**config.mk**
```make
export PLATFORM = asap7
export DESIGN_NAME = instruction_fetch_unit
export DESIGN_NICKNAME = d
export VERILOG_FILES = /design/src/rtl/instruction_fetch_unit.sv
export SDC_FILE = /design/constraint.sdc
export NUM_CORES = 1
export LEC_CHECK = 0
export BUFFER_PORTS_ARGS = -buffer_cell BUFx2_ASAP7_75t_R
export CORE_ASPECT_RATIO = 0.6
export CORE_MARGIN = 1.2
export CORE_UTILIZATION = 40
export CORNER = TC
export DETAILED_ROUTE_END_ITERATION = 6
export GPL_TIMING_DRIVEN = 0
export PLACE_DENSITY = 0.67
export SETUP_SLACK_MARGIN = 5.0
export SLEW_MARGIN = 20
export SYNTH_ARGS = -nofsm -noshare
export SYNTH_HDL_FRONTEND = slang
export SYNTH_SLANG_ARGS = --single-unit
```
**constraint.sdc**
```tcl
# times in ps, capacitances in fF
create_clock -name clk_i -period 350 [get_ports clk_i]
set_input_delay 52.5 -clock clk_i [delete_from_list [all_inputs] [get_ports clk_i]]
set_output_delay 52.5 -clock clk_i [all_outputs]
set_load 2 [all_outputs]
```
**src/rtl/instruction_fetch_unit.sv**
```systemverilog
// ---------------------------------------------------------------------------
// instruction_fetch_unit
//
// Fetch stage that sits directly in front of instruction_rom. It owns the
// program counter, drives the ROM byte address and captures the returned
// word into an instruction register. Decode reads that register through a
// valid/ready handshake. Execute can redirect the PC for branches and jumps.
// A redirect to a target that is not word aligned parks the unit in a
// sticky trap state, which only reset clears.
//
// Parameters
//   ADDR_W    PC / ROM byte-address width (word index is addr[ADDR_W-1:2])
//   DATA_W    instruction width
//   RESET_PC  PC loaded at reset; must be word aligned
//
// Ports
//   clk_i            clock, all state changes on the rising edge
//   rst_ni           asynchronous active-low reset
//   stall_i          freeze the PC and the instruction register
//   redirect_i       load redirect_addr_i into the PC and flush decode's word
//   redirect_addr_i  redirect target byte address
//   rom_addr_o       byte address to the ROM, always the current PC
//   rom_data_i       ROM word for rom_addr_o (combinational, same cycle)
//   instr_o          registered instruction for decode
//   instr_pc_o       PC of instr_o
//   instr_pc4_o      instr_pc_o + 4, wrapping (link value for JAL/JALR)
//   valid_o          instr_o / instr_pc_o hold a word for decode
//   ready_i          decode accepts instr_o this cycle
//   trap_o           misaligned-redirect trap, sticky until reset
//   trap_addr_o      redirect address that caused the trap
// ---------------------------------------------------------------------------
module instruction_fetch_unit #(
  parameter int unsigned       ADDR_W   = 8,
  parameter int unsigned       DATA_W   = 32,
  parameter logic [ADDR_W-1:0] RESET_PC = '0
) (
  input  logic              clk_i,
  input  logic              rst_ni,
  input  logic              stall_i,
  input  logic              redirect_i,
  input  logic [ADDR_W-1:0] redirect_addr_i,
  output logic [ADDR_W-1:0] rom_addr_o,
  input  logic [DATA_W-1:0] rom_data_i,
  output logic [DATA_W-1:0] instr_o,
  output logic [ADDR_W-1:0] instr_pc_o,
  output logic [ADDR_W-1:0] instr_pc4_o,
  output logic              valid_o,
  input  logic              ready_i,
  output logic              trap_o,
  output logic [ADDR_W-1:0] trap_addr_o
);

  // Byte distance between consecutive instruction words.
  localparam logic [ADDR_W-1:0] PC_STEP = ADDR_W'(4);

  // BOOT marks the single cycle after reset release. It follows exactly
  // the same rules as RUN; it exists so the first cycle is identifiable.
  typedef enum logic [1:0] {
    BOOT = 2'd0,
    RUN  = 2'd1,
    TRAP = 2'd2
  } state_t;

  state_t            state_reg;
  logic [ADDR_W-1:0] pc_reg;
  logic [DATA_W-1:0] instr_reg;
  logic [ADDR_W-1:0] instr_pc_reg;
  logic              valid_reg;
  logic              trap_reg;
  logic [ADDR_W-1:0] trap_addr_reg;

  logic misaligned;
  logic load;

  // Only the two low address bits decide alignment; the upper bits of the
  // target are used as given.
  assign misaligned = (redirect_addr_i[1:0] != 2'b00);

  // The register can take a new word when it is empty or when decode is
  // consuming the current one in this same cycle.
  assign load = !valid_reg || ready_i;

  always_ff @(posedge clk_i or negedge rst_ni) begin
    if (!rst_ni) begin
      state_reg     <= BOOT;
      pc_reg        <= RESET_PC;
      instr_reg     <= '0;
      instr_pc_reg  <= '0;
      valid_reg     <= 1'b0;
      trap_reg      <= 1'b0;
      trap_addr_reg <= '0;
    end else begin
      case (state_reg)
        BOOT, RUN: begin
          state_reg <= RUN;
          if (redirect_i && misaligned) begin
            // Bad target: park. The PC keeps its old value so the ROM
            // address never shows the offending target.
            state_reg     <= TRAP;
            trap_reg      <= 1'b1;
            trap_addr_reg <= redirect_addr_i;
            valid_reg     <= 1'b0;
          end else if (redirect_i) begin
            // Flush whatever decode holds; the target word is fetched on
            // the next cycle. A word accepted in this same cycle still
            // counts as consumed by decode.
            pc_reg    <= redirect_addr_i;
            valid_reg <= 1'b0;
          end else if (stall_i) begin
            // Frozen, but a handshake completing during the stall still
            // retires the word so it is not delivered twice.
            if (valid_reg && ready_i) begin
              valid_reg <= 1'b0;
            end
          end else if (load) begin
            instr_reg    <= rom_data_i;
            instr_pc_reg <= pc_reg;
            valid_reg    <= 1'b1;
            pc_reg       <= pc_reg + PC_STEP;  // wraps modulo 2^ADDR_W
          end
          // Otherwise decode is back-pressuring: everything holds.
        end

        TRAP: begin
          // Sticky until reset; all inputs are ignored.
          valid_reg <= 1'b0;
        end

        default: begin
          // Unused encoding: fail safe into the trap state.
          state_reg <= TRAP;
          trap_reg  <= 1'b1;
          valid_reg <= 1'b0;
        end
      endcase
    end
  end

  assign rom_addr_o  = pc_reg;
  assign instr_o     = instr_reg;
  assign instr_pc_o  = instr_pc_reg;
  assign instr_pc4_o = instr_pc_reg + PC_STEP;  // combinational link value
  assign valid_o     = valid_reg;
  assign trap_o      = trap_reg;
  assign trap_addr_o = trap_addr_reg;

endmodule

```
==> run metrics, run 1 <==
# H-tree levels 3; largest cells by area after synthesis DFFASRHQNx1 (55%), AND2x2 (9.1%), AO21x1 (7.2%); FFs w/ async S/R, synth 1.00; RSZ-0062 raised after global routing no; pre-CTS setup slack 99.7 ps; Seq cells post-synth 60; CTS max path bufs 2; Synth Area per Inst 0.145 sq um; Final Routed Wirelength 935 microns; largest area contributor in the netlist DFFASRHQNx1; post-layout util 0.568; Synth-to-Final Area Change 35.4%; Top Ports 111; setup violators final 0; CTS buffer count 9; nets 513; post-synthesis compound-gate area fraction 0.173; WS Path Type reg -> out; Initial Utilization 0.420; Final Cycle Share 0.908; num rows 28; worst endpoint required time 298 ps; register area share after synthesis 0.549; status complete, no violations; Synth Instances 286; DRC errors left 0; final hold slack 1.86 ps; Slew Viols, Final 0; Buffers on Ports 110; Leak Pwr 51.6 nW; Max Cap Viol 0; reg2reg start valid_o; fin worst setup slack 32.3 ps; global route overflow 0; Die ar. 160 sq um; 1st-pass router iterations 3; GR peak layer M2; Starting DRT DRC Count 47; global-route track usage on M4 0.0545; M2 Usage GRT 0.175; routed vias/inst 5.84; overall die width 15.5 microns; placer congestion estimate 0.592; Top FF cell, synth DFFASRHQNx1; ratio of cells with drive above 1 in the final layout 0.476; Root Buffer BUFx4; Ys Warns 1; worst vdd ir 1.94 mV; Resize count post-CTS 0; core area 98.8 sq um; Post-synth top cells INVx1 (62), DFFASRHQNx1 (60), AND2x2 (43); vias in the first global route 2895; final worst path period need 318 ps; Setup crit end kind primary output; CP Data Arrival Time 265 ps; pin count of the biggest net entering global routing 23; CTS Hold Bufs 0; crit path max-delay cell type DFFASRHQNx1; Worst R2R Path Depth 6; Slew HR 0.671; Clock Pin Slew Worst Setup and Hold Paths 20 ps; Worst Hold Class in -> async; CP top delay family simple AND/OR/NAND/NOR gates; Post-CTS Repair Setup Buffers 0; vias post-DR 3092; max reg flops 32; Worst Setup Start Kind flip-flop; clock latency on the worst-skew pair 61 ps; max frequency 3150 MHz; Syn Std Cell Area 41.5 sq um; Distinct cells, synth 31; Hold Vio Cnt, Final 0; final std cells w/o fill 529; CP most frequent cell OR3x1; fillers 561; CTS tree built; CP Max Fanout 4; Cell Chain, Critical Path OR3x1 > OR3x1 > XNOR2x2 > BUFx2; main combinational cell family by area after synthesis compound AO/OA/AOI/OAI gates; CP bufs+invs 1; TNS Setup 0 ps; Final HPWL DP 748 microns; FF-to-FF End instr_o[3]; simple-gate area share of the yosys netlist 0.152; Worst-Margin Slew 105 ps; Synth top area share 0.549; diodes inserted 0; CTS sink count 60; Largest stage delay, worst path 74 ps; top-count cell post-synth INVx1; Chip Height 10.3 microns; post-synthesis adder-cell area fraction 0; Inst Count DP 513; Global Route Usage Sum 0.0727; R2R Setup Slk 110 ps; DR WL/cell 1.77 microns; global-route wire length before repair 1.48 mm; Layout Skew 2.95 ps; Post-DRT Antenna Nets 0; pwr dens 5500 nW/um^2; M3 Use GR 0.108; xor/xnor share of the synthesized area 0.0155
[final cells by class]
class / count / area [sq um] / area share
multi-input cells: 146 / 14.1 / 0.251
inverters: 65 / 2.90 / 0.0517
clock inverters: 2 / 0.160 / 0.00286
plain buffers: 14 / 1.65 / 0.0294
tie cells: 60 / 2.62 / 0.0468
clock buffers: 14 / 1.75 / 0.0312
flip-flops and latches: 60 / 22.7 / 0.405
repair buffers: 112 / 8.54 / 0.152
well taps: 56 / 1.63 / 0.0291
[worst reg2reg max path, delay by kind of cell (launching register included)]
family          cells  stage delay [ps]
flops               1               67
compound gates      1               16
simple gates        3               93
buf+inv             2               48
[cell families (layout without fill, tap and decap cells)]
logic type | Yosys count | in the layout
buf+inv | 79 | 207
compound gates | 72 | 72
simple gates | 70 | 70
flops | 60 | 60
xor+xnor | 4 | 4
other cells | 1 | 60
[routing by layer]
layer,share of wire,vias to the layer above,routed length [microns]
M1,-,1188,-
M2,0.44,1625,407
M3,0.36,219,339
M4,0.15,58,143
M5,0.048,2,45
M6,0,0,0
M7,0,-,0
[report_power, final]
group | internal, mW | switching [mW]
Clock | 0.0939 | 0.0739
Sequential | 0.115 | 0.000668
Combinational | 0.0106 | 0.0149
Total | 0.219 | 0.0894
[worst max path at each step]
stage | endpoint | slack (ps) | cells past startpoint | start
after floorplan | instr_pc4_o[7] | 115 | 3 | instr_pc_o[2]
final | instr_pc4_o[7] | 32 | 4 | instr_pc_o[2]
after CTS | instr_pc4_o[7] | 30 | 4 | instr_pc_o[2]
after detailed placement | instr_pc4_o[7] | 100 | 4 | instr_pc_o[2]
after global placement | instr_pc4_o[7] | 102 | 4 | instr_pc_o[2]
after global routing | instr_pc4_o[7] | 21 | 4 | instr_pc_o[2]
[placed cells by master (no fill, tap or decap), types with 5 or more instances in the layout]
cell | Yosys | routed
AO21x1 | 34 | 34
DFFASRHQNx1 | 60 | 60
BUFx2 | 3 | 114
BUFx6f | 8 | 8
AO21x2 | 11 | 11
NAND2x1 | 10 | 10
INVx1 | 62 | 62
TIEHIx1 | 1 | 60
OA211x2 | 5 | 5
BUFx4 | 0 | 9
OA21x2 | 12 | 12
AND2x2 | 43 | 43
[through the flow]
stage	cell area (sq um)	power, mW
global placement	53.7	0.142
global route	56.1	0.319
floorplan	44.0	0.128
detailed placement	54.2	0.144
finish	56.1	0.309
CTS	56.1	0.311
Power figures use the tool's default switching activity.
==> run 2, diff against run 1 <==
- CORE_UTILIZATION: 40 -> 25
- PLACE_DENSITY: 0.67 -> unset
==> run 2 against run 1 <==
Sequential share of layout area fell by 0.30 points. Cell count rose by 3.2%. Combinational power rose by 4%. First-iteration DRC count rose by 110%. Clock power fell by 11%. Sequential power barely moved. Sequential cell count did not move. Die area rose by 47%. Non-clock buffer count rose by 1. Register-to-register slack got worse by 5 ps. Routed wire length rose by 6.3%.
==> run metrics, run 2 (synthesis gave the netlist of run 1 again) <==
Worst R2R Path Depth 6 (unchanged); commonest non-fill, non-tap cell in the layout BUFx2; FF-to-FF End instr_o[30]; Chip Height 12.4 microns (+20%); worst vdd ir 1.78 mV (-8.4%); WS Path Type reg -> out; Largest stage delay, worst path 72 ps (-2 ps); Worst-Margin Slew 79.7 ps (-25.6 ps); placer congestion estimate 0.512 (-13%); R2R Setup Slk 105 ps (-5 ps); CTS max path bufs 2 (unchanged); RSZ-0062 raised after global routing no; routed vias/inst 5.76 (-1.5%); final worst path period need 315 ps (-3.07 ps); Buffers on Ports 110 (unchanged); Final HPWL DP 793 microns (+6.0%); # H-tree levels 3 (unchanged); Top Ports 111 (unchanged); 1st-pass router iterations 2 (-1); global route overflow 0 (unchanged); reg2reg start valid_o; vias post-DR 3145 (+1.7%); TNS Setup 0 ps (unchanged); Post-DRT Antenna Nets 0 (unchanged); DR WL/cell 1.82 microns (+3.0%); Pwr Total 292 uW (-5.4%); Global Route Usage Sum 0.0521 (-0.0207); overall die width 19.0 microns (+22%); Layout Skew 3.86 ps (+0.908 ps); Root Buffer BUFx4; CP Max Fanout 4 (unchanged); setup violators final 0 (unchanged); Slew Viols, Final 0 (unchanged); Die ar. 235 sq um (+47%); core area 161 sq um (+63%); Leak Pwr 51.5 nW (-0.25%); CTS buffer count 9 (unchanged); CTS sink count 60 (unchanged); nets 514 (+0.19%); max frequency 3180 MHz (+0.98%); CP Data Arrival Time 262 ps (-3 ps); status complete, no violations; diodes inserted 0 (unchanged); crit path max-delay cell type DFFASRHQNx1; vias in the first global route 3013 (+4.1%); num rows 36 (+29%); clock latency on the worst-skew pair 61 ps (about the same); Final Cycle Share 0.899 (-0.00877); DRC errors left 0 (unchanged); Resize count post-CTS 0 (unchanged); Setup crit end kind primary output; Final Routed Wirelength 994 microns (+6.3%); Initial Utilization 0.257 (-0.162); Worst Hold Class in -> async; pin count of the biggest net entering global routing 25 (+8.7%); Post-CTS Repair Setup Buffers 0 (unchanged); Slew HR 0.751 (+0.0799); worst endpoint required time 298 ps (about the same); Starting DRT DRC Count 97 (+110%); most frequent cells in the layout BUFx2 (116), INVx1 (62), DFFASRHQNx1 (60), TIEHIx1 (60), AND2x2 (43); ratio of cells with drive above 1 in the final layout 0.477 (+0.00111); pwr dens 5170 nW/um^2 (-6.1%); Worst Setup Start Kind flip-flop; Max Cap Viol 0 (unchanged); Clock Pin Slew Worst Setup and Hold Paths 21 ps (about the same); Synth-to-Final Area Change 36.4%; CP most frequent cell OR3x1; global-route wire length before repair 1.53 mm (+3.5%); Hold Vio Cnt, Final 0 (unchanged); Cell Chain, Critical Path OR3x1 > OR3x1 > XNOR2x2 > BUFx2; CTS tree built; max reg flops 32 (unchanged)
## run 2: cell count changes in the layout (fill, tap and decap cells not counted), sizes merged
cell	previous run	this run
INV	67	68
## run 2: stage by stage
step	hold WS (ps)	area, sq um	setup slack (ps)	std cells	utilization
after detailed placement	64.8	54.8	99.7	529	0.340
after CTS	9.72	56.5	31.8	546	0.351
after global routing	8.47	56.5	24.4	546	0.351
after floorplan	31.3	44.0	115	345	-
final	11.2	56.5	35.3	546	0.351
after global placement	69.4	54.2	101	527	0.336
## run 2: how the worst max path moves through the flow
stage,startpoint,endpoint,slack [ps],cells past startpoint
floorplan,instr_pc_o[2],instr_pc4_o[7],115,3
global placement,redirect_i,instr_o[4],101,7
detailed placement,redirect_i,instr_o[1],100,7
CTS,instr_pc_o[2],instr_pc4_o[7],32,4
global route,instr_pc_o[2],instr_pc4_o[7],24,4
finish,instr_pc_o[2],instr_pc4_o[7],35,4
## run 2: what timing repair did
action,4_1_cts,5_1_grt
hold buffers,1,0
endpoints found under the setup margin,0,0
endpoints found under the hold margin,12,0
## run 2: critical path, delay by kind of cell (launching register included)
kind | cells | cell delay (ps)
xor gates and xnor gates | 1 | 29
and+or+nand+nor | 2 | 79
buffers and inverters | 1 | 20
DFF | 1 | 72
## run 2: power by group
group	switching, mW	internal [mW]	leakage [nW]	total, mW
Combinational	0.0151	0.0112	40.7	0.0264
Sequential	0.000666	0.115	8.74	0.115
Clock	0.0739	0.0766	2.01	0.150
## run 2: final cells by class
cell class	instances	area (sq um)
plain buffers	14	1.65
clock buffers	13	1.44
clock inverters	3	0.233
fillers	800	105
inverters	65	2.90
multi-input cells	146	14.1
flip-flops and latches	60	22.7
well taps	72	2.10
tie cells	60	2.62
repair buffers	113	8.73
## run 2: per-layer routing
metal | track usage | up-vias | wire length [microns]
M3 | 0.0846 | 205 | 378
M7 | 0 | - | 0
M2 | 0.126 | 1689 | 449
M6 | 0 | 0 | 0
M1 | - | 1190 | -
M5 | 0.0162 | 0 | 55
M4 | 0.0317 | 61 | 110
